### src/rtl/pc_unit_if.sv
// Control-side bundle for the program-counter unit: next-PC selection, RAS call/return
// requests, and the registered fetch address and status returned to the datapath.
interface pc_unit_if #(
    parameter int unsigned WIDTH     = 32,
    parameter int unsigned RAS_DEPTH = 4
);
    localparam int unsigned CW = $clog2(RAS_DEPTH) + 1;

    logic             PCWre;
    logic [1:0]       PCSrc;
    logic [WIDTH-1:0] branch_offset;
    logic [25:0]      jump_target;
    logic [WIDTH-1:0] reg_target;
    logic             push;
    logic             pop;
    logic [WIDTH-1:0] pc;
    logic [WIDTH-1:0] pc_plus4;
    logic [CW-1:0]    ras_count;
    logic             ras_overflow;
    logic             ras_underflow;
    logic             misalign_err;

    modport master (
        output PCWre, PCSrc, branch_offset, jump_target, reg_target, push, pop,
        input  pc, pc_plus4, ras_count, ras_overflow, ras_underflow, misalign_err
    );

    modport slave (
        input  PCWre, PCSrc, branch_offset, jump_target, reg_target, push, pop,
        output pc, pc_plus4, ras_count, ras_overflow, ras_underflow, misalign_err
    );
endinterface

### src/rtl/pc_unit.sv
// Program counter with sequential/branch/jump/jump-register selection, stall hold,
// and a circular return-address stack with sticky overflow/underflow/misalign flags.
module pc_unit #(
    parameter int unsigned      WIDTH     = 32,
    parameter logic [WIDTH-1:0] RESET_PC  = '0,
    parameter int unsigned      RAS_DEPTH = 4
) (
    input  logic     clk,
    input  logic     Reset,
    pc_unit_if.slave bus
);
    localparam int unsigned PW = $clog2(RAS_DEPTH);
    localparam int unsigned CW = PW + 1;

    localparam logic [1:0] SRC_SEQ = 2'b00;
    localparam logic [1:0] SRC_BR  = 2'b01;
    localparam logic [1:0] SRC_JMP = 2'b10;
    localparam logic [1:0] SRC_JR  = 2'b11;

    logic [WIDTH-1:0] r_pc;
    logic [WIDTH-1:0] r_ras [RAS_DEPTH];
    logic [PW-1:0]    r_top;
    logic [CW-1:0]    r_count;
    logic             r_overflow;
    logic             r_underflow;
    logic             r_misalign;

    logic [WIDTH-1:0] w_pc_plus4;
    logic [WIDTH-1:0] w_branch_pc;
    logic [WIDTH-1:0] w_jump_pc;
    logic [WIDTH-1:0] w_jr_raw;
    logic [WIDTH-1:0] w_jr_pc;
    logic [WIDTH-1:0] w_next_pc;
    logic             w_is_jr;
    logic             w_pop_hit;
    logic             w_pop_miss;
    logic             w_full;
    logic             w_jr_misaligned;
    logic             w_wr_en;
    logic [PW-1:0]    w_wr_idx;
    logic [PW-1:0]    w_top_nxt;
    logic [CW-1:0]    w_count_nxt;

    assign w_pc_plus4  = r_pc + WIDTH'(4);
    assign w_branch_pc = w_pc_plus4 + (bus.branch_offset << 2);
    assign w_jump_pc   = {w_pc_plus4[WIDTH-1:28], bus.jump_target, 2'b00};

    // A pop only counts as a return when it accompanies a jump-register select.
    assign w_is_jr    = (bus.PCSrc == SRC_JR);
    assign w_pop_hit  = w_is_jr && bus.pop && (r_count != '0);
    assign w_pop_miss = w_is_jr && bus.pop && (r_count == '0);
    assign w_full     = (r_count == CW'(RAS_DEPTH));

    assign w_jr_raw        = w_pop_hit ? r_ras[r_top] : bus.reg_target;
    assign w_jr_misaligned = |w_jr_raw[1:0];
    assign w_jr_pc         = {w_jr_raw[WIDTH-1:2], 2'b00};

    always_comb begin
        // NOTE: every output of a combinational block gets a default first, so no path can infer a latch.
        w_next_pc = w_pc_plus4;
        unique case (bus.PCSrc)
            SRC_SEQ: w_next_pc = w_pc_plus4;
            SRC_BR:  w_next_pc = w_branch_pc;
            SRC_JMP: w_next_pc = w_jump_pc;
            SRC_JR:  w_next_pc = w_jr_pc;
            default: w_next_pc = w_pc_plus4;
        endcase
    end

    // Push with a valid pop replaces the top in place; a plain push advances top,
    // which on a full stack lands on (and overwrites) the oldest entry.
    always_comb begin
        w_wr_en     = 1'b0;
        w_wr_idx    = r_top;
        w_top_nxt   = r_top;
        w_count_nxt = r_count;
        if (bus.push && w_pop_hit) begin
            w_wr_en  = 1'b1;
            w_wr_idx = r_top;
        end else if (bus.push) begin
            w_wr_en   = 1'b1;
            w_wr_idx  = r_top + PW'(1);
            w_top_nxt = r_top + PW'(1);
            if (!w_full) begin
                w_count_nxt = r_count + CW'(1);
            end
        end else if (w_pop_hit) begin
            w_top_nxt   = r_top - PW'(1);
            w_count_nxt = r_count - CW'(1);
        end
    end

    always_ff @(posedge clk or posedge Reset) begin
        if (Reset) begin
            r_pc        <= RESET_PC;
            r_top       <= '0;
            r_count     <= '0;
            r_overflow  <= 1'b0;
            r_underflow <= 1'b0;
            r_misalign  <= 1'b0;
        end else if (bus.PCWre) begin
            // NOTE: non-blocking assignments so every register samples pre-edge values.
            r_pc        <= w_next_pc;
            r_top       <= w_top_nxt;
            r_count     <= w_count_nxt;
            r_overflow  <= r_overflow | (bus.push && !w_pop_hit && w_full);
            r_underflow <= r_underflow | w_pop_miss;
            r_misalign  <= r_misalign | (w_is_jr && w_jr_misaligned);
        end
    end

    // NOTE: stack storage is not reset; r_count alone defines which entries are valid.
    always_ff @(posedge clk) begin
        if (!Reset && bus.PCWre && w_wr_en) begin
            r_ras[w_wr_idx] <= w_pc_plus4;
        end
    end

    assign bus.pc            = r_pc;
    assign bus.pc_plus4      = w_pc_plus4;
    assign bus.ras_count     = r_count;
    assign bus.ras_overflow  = r_overflow;
    assign bus.ras_underflow = r_underflow;
    assign bus.misalign_err  = r_misalign;
endmodule

### src/flat_wrapper.sv
// flat-port wrapper written by rule: the top's interface ports become plain ports
module pc_unit_flat 
#(
    parameter int unsigned      WIDTH     = 32,
    parameter logic [WIDTH-1:0] RESET_PC  = '0,
    parameter int unsigned      RAS_DEPTH = 4
)
  (clk, Reset, bus_PCWre, bus_PCSrc, bus_branch_offset, bus_jump_target, bus_reg_target, bus_push, bus_pop, bus_pc, bus_pc_plus4, bus_ras_count, bus_ras_overflow, bus_ras_underflow, bus_misalign_err);
  pc_unit_if #(.WIDTH(WIDTH), .RAS_DEPTH(RAS_DEPTH)) bus_i ();
  input  logic clk;
  input  logic Reset;
  input wire logic [$bits(bus_i.PCWre)-1:0] bus_PCWre;
  input wire logic [$bits(bus_i.PCSrc)-1:0] bus_PCSrc;
  input wire logic [$bits(bus_i.branch_offset)-1:0] bus_branch_offset;
  input wire logic [$bits(bus_i.jump_target)-1:0] bus_jump_target;
  input wire logic [$bits(bus_i.reg_target)-1:0] bus_reg_target;
  input wire logic [$bits(bus_i.push)-1:0] bus_push;
  input wire logic [$bits(bus_i.pop)-1:0] bus_pop;
  output wire logic [$bits(bus_i.pc)-1:0] bus_pc;
  output wire logic [$bits(bus_i.pc_plus4)-1:0] bus_pc_plus4;
  output wire logic [$bits(bus_i.ras_count)-1:0] bus_ras_count;
  output wire logic [$bits(bus_i.ras_overflow)-1:0] bus_ras_overflow;
  output wire logic [$bits(bus_i.ras_underflow)-1:0] bus_ras_underflow;
  output wire logic [$bits(bus_i.misalign_err)-1:0] bus_misalign_err;
  assign bus_i.PCWre = bus_PCWre;
  assign bus_i.PCSrc = bus_PCSrc;
  assign bus_i.branch_offset = bus_branch_offset;
  assign bus_i.jump_target = bus_jump_target;
  assign bus_i.reg_target = bus_reg_target;
  assign bus_i.push = bus_push;
  assign bus_i.pop = bus_pop;
  assign bus_pc = bus_i.pc;
  assign bus_pc_plus4 = bus_i.pc_plus4;
  assign bus_ras_count = bus_i.ras_count;
  assign bus_ras_overflow = bus_i.ras_overflow;
  assign bus_ras_underflow = bus_i.ras_underflow;
  assign bus_misalign_err = bus_i.misalign_err;
  pc_unit #(.WIDTH(WIDTH), .RESET_PC(RESET_PC), .RAS_DEPTH(RAS_DEPTH)) u_core (.clk(clk), .Reset(Reset), .bus(bus_i));
endmodule
### config.mk
export PLATFORM = asap7
export DESIGN_NAME = pc_unit_flat
export DESIGN_NICKNAME = d
export VERILOG_FILES = /design/src/rtl/pc_unit_if.sv /design/src/rtl/pc_unit.sv /design/src/flat_wrapper.sv
export SDC_FILE = /design/constraint.sdc
export NUM_CORES = 1
export LEC_CHECK = 0
export ABC_AREA = 0
export BUFFER_PORTS_ARGS = -buffer_cell BUFx2_ASAP7_75t_R
export CORE_MARGIN = 1
export CORE_UTILIZATION = 40
export CORNER = WC
export CTS_CLUSTER_SIZE = 16
export DETAILED_ROUTE_END_ITERATION = 12
export PLACE_DENSITY_LB_ADDON = 0.08
export RECOVER_POWER = 50
export SKIP_LAST_GASP = 1
export SLEW_MARGIN = 20
export SYNTH_ARGS = -nofsm -noshare
export SYNTH_HDL_FRONTEND = slang
export SYNTH_SLANG_ARGS = --single-unit
### constraint.sdc
# times in ps, capacitances in fF
create_clock -name clk -period 840 [get_ports clk]
set_input_delay 0 -clock clk [delete_from_list [all_inputs] [get_ports clk]]
set_output_delay 0 -clock clk [all_outputs]
set_load 1 [all_outputs]
* Word-level counts from Yosys, hierarchy flattened
Memory sizes are Yosys's and may differ from the RTL's.
Index checks and enable logic that the tools add are counted.
** Word-level totals
- RAM bits :: 128
- Bits in registers :: 40
- Memories kept :: 1
- Output and inout bits :: 70
** Memories
- u_core.r_ras :: words 4, bits a word 32, read ports 1, clocked after Yosys merged registers in 0, wr ports 1, line pc_unit.sv:21 : logic [WIDTH-1:0] r_ras [RAS_DEPTH];
** Cells by class
- Add/sub/neg operators :: 6
- Reduce and logical (&&, ||, !) cells :: 18
- Equal/unequal tests :: 5
- Multiplexer cells :: 13
- Bitwise logic cells :: 4
** Operator list (number)
- $pmux 32 s4 :: 1
- $add 32x3->32 const B :: 1
- $add 32x32->32 :: 1
- $mux 32 :: 1
- $logic_and 1x1->1 :: 9
- $mux 3 :: 3
- $mux 2 :: 4
- $eq 2x2->1 const B :: 2
- $mux 1 :: 4
- $reduce_and 4->1 :: 1
- $add 3x1->3 const B :: 1
- $eq 3x3->1 const B :: 1
- $logic_not 3->1 :: 1
- $or 1x1->1 :: 3
- $reduce_and 3->1 :: 1
- $reduce_bool 3->1 :: 1
- $sub 3x1->3 const B :: 1
- $add 2x1->2 const B :: 1
- $eq 2x1->1 const B :: 1
- $logic_not 1->1 :: 2
- $logic_not 2->1 :: 1
- $ne 2x2->1 const B :: 1
- $reduce_bool 2->1 :: 1
- $reduce_or 2->1 :: 1
- 2 further kinds :: 2

* Depth between registers and ports, before layout
- Depth in word-level cells :: 8
- Depth in mapped cells :: 16
- Gate-level depth less buffers :: 14

* Worst setup path after synthesis
OpenSTA, ideal clock, no wires.
- Path kind :: flip-flop to flip-flop
- Start point :: register u_core.r_pc[2], in the netlist u_core.bus.pc[2]
- End point :: register u_core.r_pc[27], in the netlist u_core.bus.pc[27]
- Cell stages (with the launch flop) :: 16
- Path buffers :: 2
- Required time :: 829.4 ps
- Library setup time :: 10.6 ps
- Clock period less this slack :: 863.7 ps
- Data arrival time :: 853.1 ps
- Slack :: -23.7 ps
- Path through :: DFFASRHQNx1 BUFx2 XOR2x2 FAx1 FAx1 INVx1 AOI211x1 MAJx2 OA222x2 OR3x1 AND5x1 OR5x1 AO21x1 AO31x2 OA211x2 BUFx6f
** Between the ends
- Longest elaborated chain between the ends :: 3
** Ends and longest elaborated chain
- start: declaration :: line pc_unit.sv:20 : logic [WIDTH-1:0] r_pc;
- start signal: assignment :: line pc_unit.sv:103 : r_pc <= w_next_pc;
- $add 32x3->32 :: line pc_unit.sv:44 : assign w_pc_plus4 = r_pc + WIDTH'(4);
- net bus_pc_plus4[3] :: line flat_wrapper.sv:20 : output wire logic [$bits(bus_i.pc_plus4)-1:0] bus_pc_plus4;
- $add 32x32->32 :: line pc_unit.sv:45 : assign w_branch_pc = w_pc_plus4 + (bus.branch_offset << 2);
- $pmux 32 s4 :: line pc_unit.sv:61 : unique case (bus.PCSrc)
The timed path passes the listed nets, and every way through them passes these cells.
A chain may end at the register's enable or synchronous reset.

* Final worst setup path
- Start point :: register u_core.r_pc[2], in the netlist u_core.bus.pc[2]
- End point :: register u_core.r_pc[27], in the netlist u_core.bus.pc[27]
** Between the ends
- Longest elaborated chain between the ends :: 3
** Ends and longest elaborated chain (line)
- $add 32x3->32 (*) :: pc_unit.sv:44
- $add 32x32->32 :: pc_unit.sv:45
- $pmux 32 s4 (*) :: pc_unit.sv:61
Mark *: on every way between the ends. The rest lies on a longest branch, timed or not.

==> summary.md <==
| Metric | Value |
|---|---|
| Final Power | `0.00122 W` |
| DRT antenna net count | `0` |
| Syn avg cell area | `0.123 um2` |
| Area growth syn-to-layout | `17.6%` |
| Skew final | `9.54 ps` |
| Initial Utilization | `0.403` |
| Max transition margin | `-0.494` |
| CP required | `941 ps` |
| Register cell area after layout | `49.4 um2` |
| Initial DRC Count | `350` |
| Final worst path period share | `0.980` |
| Root Driver | `BUFx4` |
| Ant diodes | `0` |
| Synth top area share | `0.195` |
| Hold crit path type | `input port to flip-flop` |
| GPL Wtd Cong | `0.600` |
| Die width | `23.2 um` |
| Vias | `15300` |
| Fin crit period | `823 ps` |
| Drt pass-1 iters | `4` |
| Ranking of synthesized cells by area | `DFFHQNx1 19%, DFFASRHQNx1 8.0%, NAND2x1 7.3%, AO21x1 6.9%, OA21x2 6.8%` |
| Worst EP arrival | `924 ps` |
| Setup violations, final | `0` |
| Post-Syn Instances | `1460` |
| Status | `finished with violations` |
| Num rows | `78` |
| Dominant cell type by area after synthesis | `DFFHQNx1` |
| CTS Buffer Depth | `2` |
| Mapped cell area | `180 um2` |
| I/O Pins | `167` |
| HPWL after detailed placement | `4040 um` |
| Cell with the most instances after synthesis | `NAND2x1` |
| Worst setup EP type | `flip-flop` |
| Final hold violation count | `0` |
| Die ar. | `538 um2` |
| Async SR Flop Fraction | `0.241` |
| Critical Path Fanout Max | `7` |
| Pins Over Slew Limit | `99` |
| Clock Pin Slew Worst Setup and Hold Paths | `28 ps` |
| Fmax | `1.21 GHz` |
| Register bit total from synthesis | `158` |
| Routed M3 length | `2710 um` |
| RSZ-0062 raised after global routing | `no` |
| TritonCTS clock tree | `done` |
| Total CTS buffers | `17` |
| Vias per cell | `7.89` |
| Post-synthesis sequential area ratio | `0.275` |
| GR Util All Layers | `0.121` |
| Post-synth top cells | `149 x NAND2x1, 142 x AO21x1, 130 x INVx1, 120 x DFFHQNx1, 120 x OA21x2` |
| Startpoint Class | `flip-flop` |
| Total congestion overflow | `0` |
| Yosys synthesis warning count | `1` |
| Largest net degree at the start of global routing | `72` |
| Crit path kind | `flip-flop to flip-flop` |
| Fill cell count | `2430` |
| H-tree depth | `4` |
| Skew-Pair Late Insertion Delay | `136 ps` |
| Area of the multi-input gates | `116 um2` |
| LEAKAGE | `2190 nW` |
| Die H | `23.2 um` |
| Share of layout cells above drive strength 1 | `0.452` |
| DR top layer | `M5` |
| First-pass GRT wire length | `7910 um` |
| Vias in the first global route | `13600` |
| Failing checks | `max-slew violations` |
| Max IR drop VDD | `4.01 mV` |
| Number of clock sinks | `158` |
| Core Area | `446 um2` |
| Slew at the pin closest to its max-slew limit | `478 ps` |
| DRC viols | `0` |
| Routed Wire Length | `5400 um` |
| Input/output buffers | `160` |
| Pwr/cell area | `5780 nW/um2` |
| Max_cap viols | `0` |
| DRT M2 WL | `2170 um` |
| Synth Flop Type | `DFFHQNx1` |
| Routed WL per cell | `2.78 um` |
| Setup TNS Final | `0 ps` |
| DR WL M4 | `424 um` |
| Final #Nets | `1869` |
| Unique masters post-synth | `44` |
[cells by family (layout without fill, tap and decap cells)]
kind of cell,after synthesis,after routing,share of synthesized area
fa+ha+maj,22,22,0.0169
buf+inv,240,523,0.0781
xor+xnor,62,62,0.0554
flops,158,158,0.275
other cells,2,42,0.000487
compound gates,505,505,0.332
simple gates,471,471,0.242
[what timing repair did]
action                                  4_1_cts  5_1_grt
endpoints found under the setup margin        0        8
endpoints found under the hold margin        75        2
resized for setup                             0        7
hold buffers                                127        2
setup buffers                                 0        8
[final timing paths]
check | slack (ps) | startpoint | end | depth (start not counted)
worst max-delay path | 17 | u_core.bus.pc[2]$_DFFE_PP0P_ | u_core.bus.pc[27]$_DFFE_PP0P_ | 11
min in group asynchronous | 23 | Reset | u_core.bus.ras_overflow$_DFFE_PP0P_ | 7
max in group asynchronous | 608 | Reset | u_core.bus.pc[14]$_DFFE_PP0P_ | 9
worst max register to register | 17 | u_core.bus.pc[2]$_DFFE_PP0P_ | u_core.bus.pc[27]$_DFFE_PP0P_ | 11
worst min register to register | 84 | u_core.bus.ras_overflow$_DFFE_PP0P_ | u_core.bus.ras_overflow$_DFFE_PP0P_ | 1
worst min-delay path | 9 | bus_branch_offset[14] | u_core.bus.pc[16]$_DFFE_PP0P_ | 6
[placed cells by master, fill, tap and decap left out, types with 4 or more instances in the layout]
cell / synthesis / routed
DFFASRHQNx1: 38 / 38
OA31x2: 14 / 14
AND2x2: 51 / 51
OA211x2: 61 / 61
XOR2x2: 11 / 11
TIEHIx1: 1 / 38
AND4x1: 11 / 11
BUFx10: 0 / 17
NOR3x1: 11 / 11
INVx2: 5 / 8
TIELOx1: 1 / 4
NAND2x1: 149 / 148
DFFHQNx1: 120 / 120
MAJx2: 20 / 20
AO32x1: 5 / 5
AOI22x1: 5 / 5
AO31x2: 11 / 11
BUFx2: 97 / 348
XNOR2x2: 50 / 50
OAI21x1: 33 / 33
NOR2x1: 55 / 54
AO22x1: 7 / 7
AOI211x1: 6 / 6
OA22x2: 9 / 9
OR5x1: 4 / 4
OR4x1: 28 / 27
AO211x2: 8 / 8
INVx5: 0 / 4
INVx1: 130 / 127
AO221x1: 49 / 49
AOI21x1: 25 / 25
OR2x2: 47 / 47
OR3x1: 44 / 44
AOI221x1: 6 / 6
NAND3x1: 9 / 9
AO21x1: 142 / 142
AND3x1: 58 / 58
OA21x2: 120 / 120
[final cells by class]
type,instances,area share
Inverter,135,0.0285
Clock inverter,12,0.0106
Tie cell,42,0.00869
Timing Repair Buffer,356,0.125
Multi-Input combinational cell,1060,0.550
Clock buffer,20,0.0221
Sequential cell,158,0.234
Tap cell,156,0.0215
[power by group]
part           leakage, nW  total (W)  internal (W)  switching (W)
combinational         1600   0.000664      0.000342       0.000320
clock                  122   0.000182      0.000102      0.0000803
sequential             476   0.000375      0.000317      0.0000570
[registers in the layout, summed over array words and instances (netlist names)]
signal / flops
u_core.r_ras: 120
u_core.bus.pc: 30
u_core.bus.ras_count: 3
u_core.r_top: 2
u_core.bus.misalign_err: 1
u_core.bus.ras_overflow: 1
u_core.bus.ras_underflow: 1
[metal layers]
metal	vias to the layer above	track usage
M3	801	0.255
M7	-	0
M5	0	0.0237
M1	5719	-
M6	0	0
M2	8687	0.274
M4	87	0.0321
[metrics by stage]
stage          instance area [um2]  worst slack, ps  hold slack [ps]  instances  utilization
6_report                       211             16.7             8.61       1939        0.474
5_1_grt                        211             1.61             1.67       1939        0.474
4_1_cts                        210             13.1           0.0987       1923        0.471
3_5_place_dp                   194             22.0             20.8       1764        0.435
3_3_place_gp                   194             25.6             20.5       1764        0.435
2_1_floorplan                  182            0.231             28.2       1500            -
[critical path: stages, from the launching register on]
cell and delay, ps:
DFFASRHQNx1 126, OR4x1 90, OR4x1 91, BUFx2 61, OR3x1 56, AND2x2 40
MAJx2 51, AO21x1 46, OR5x1 97, AO21x1 55, NAND3x1 26, OA211x2 44
Note: power is estimated with default switching activity, not from simulation.
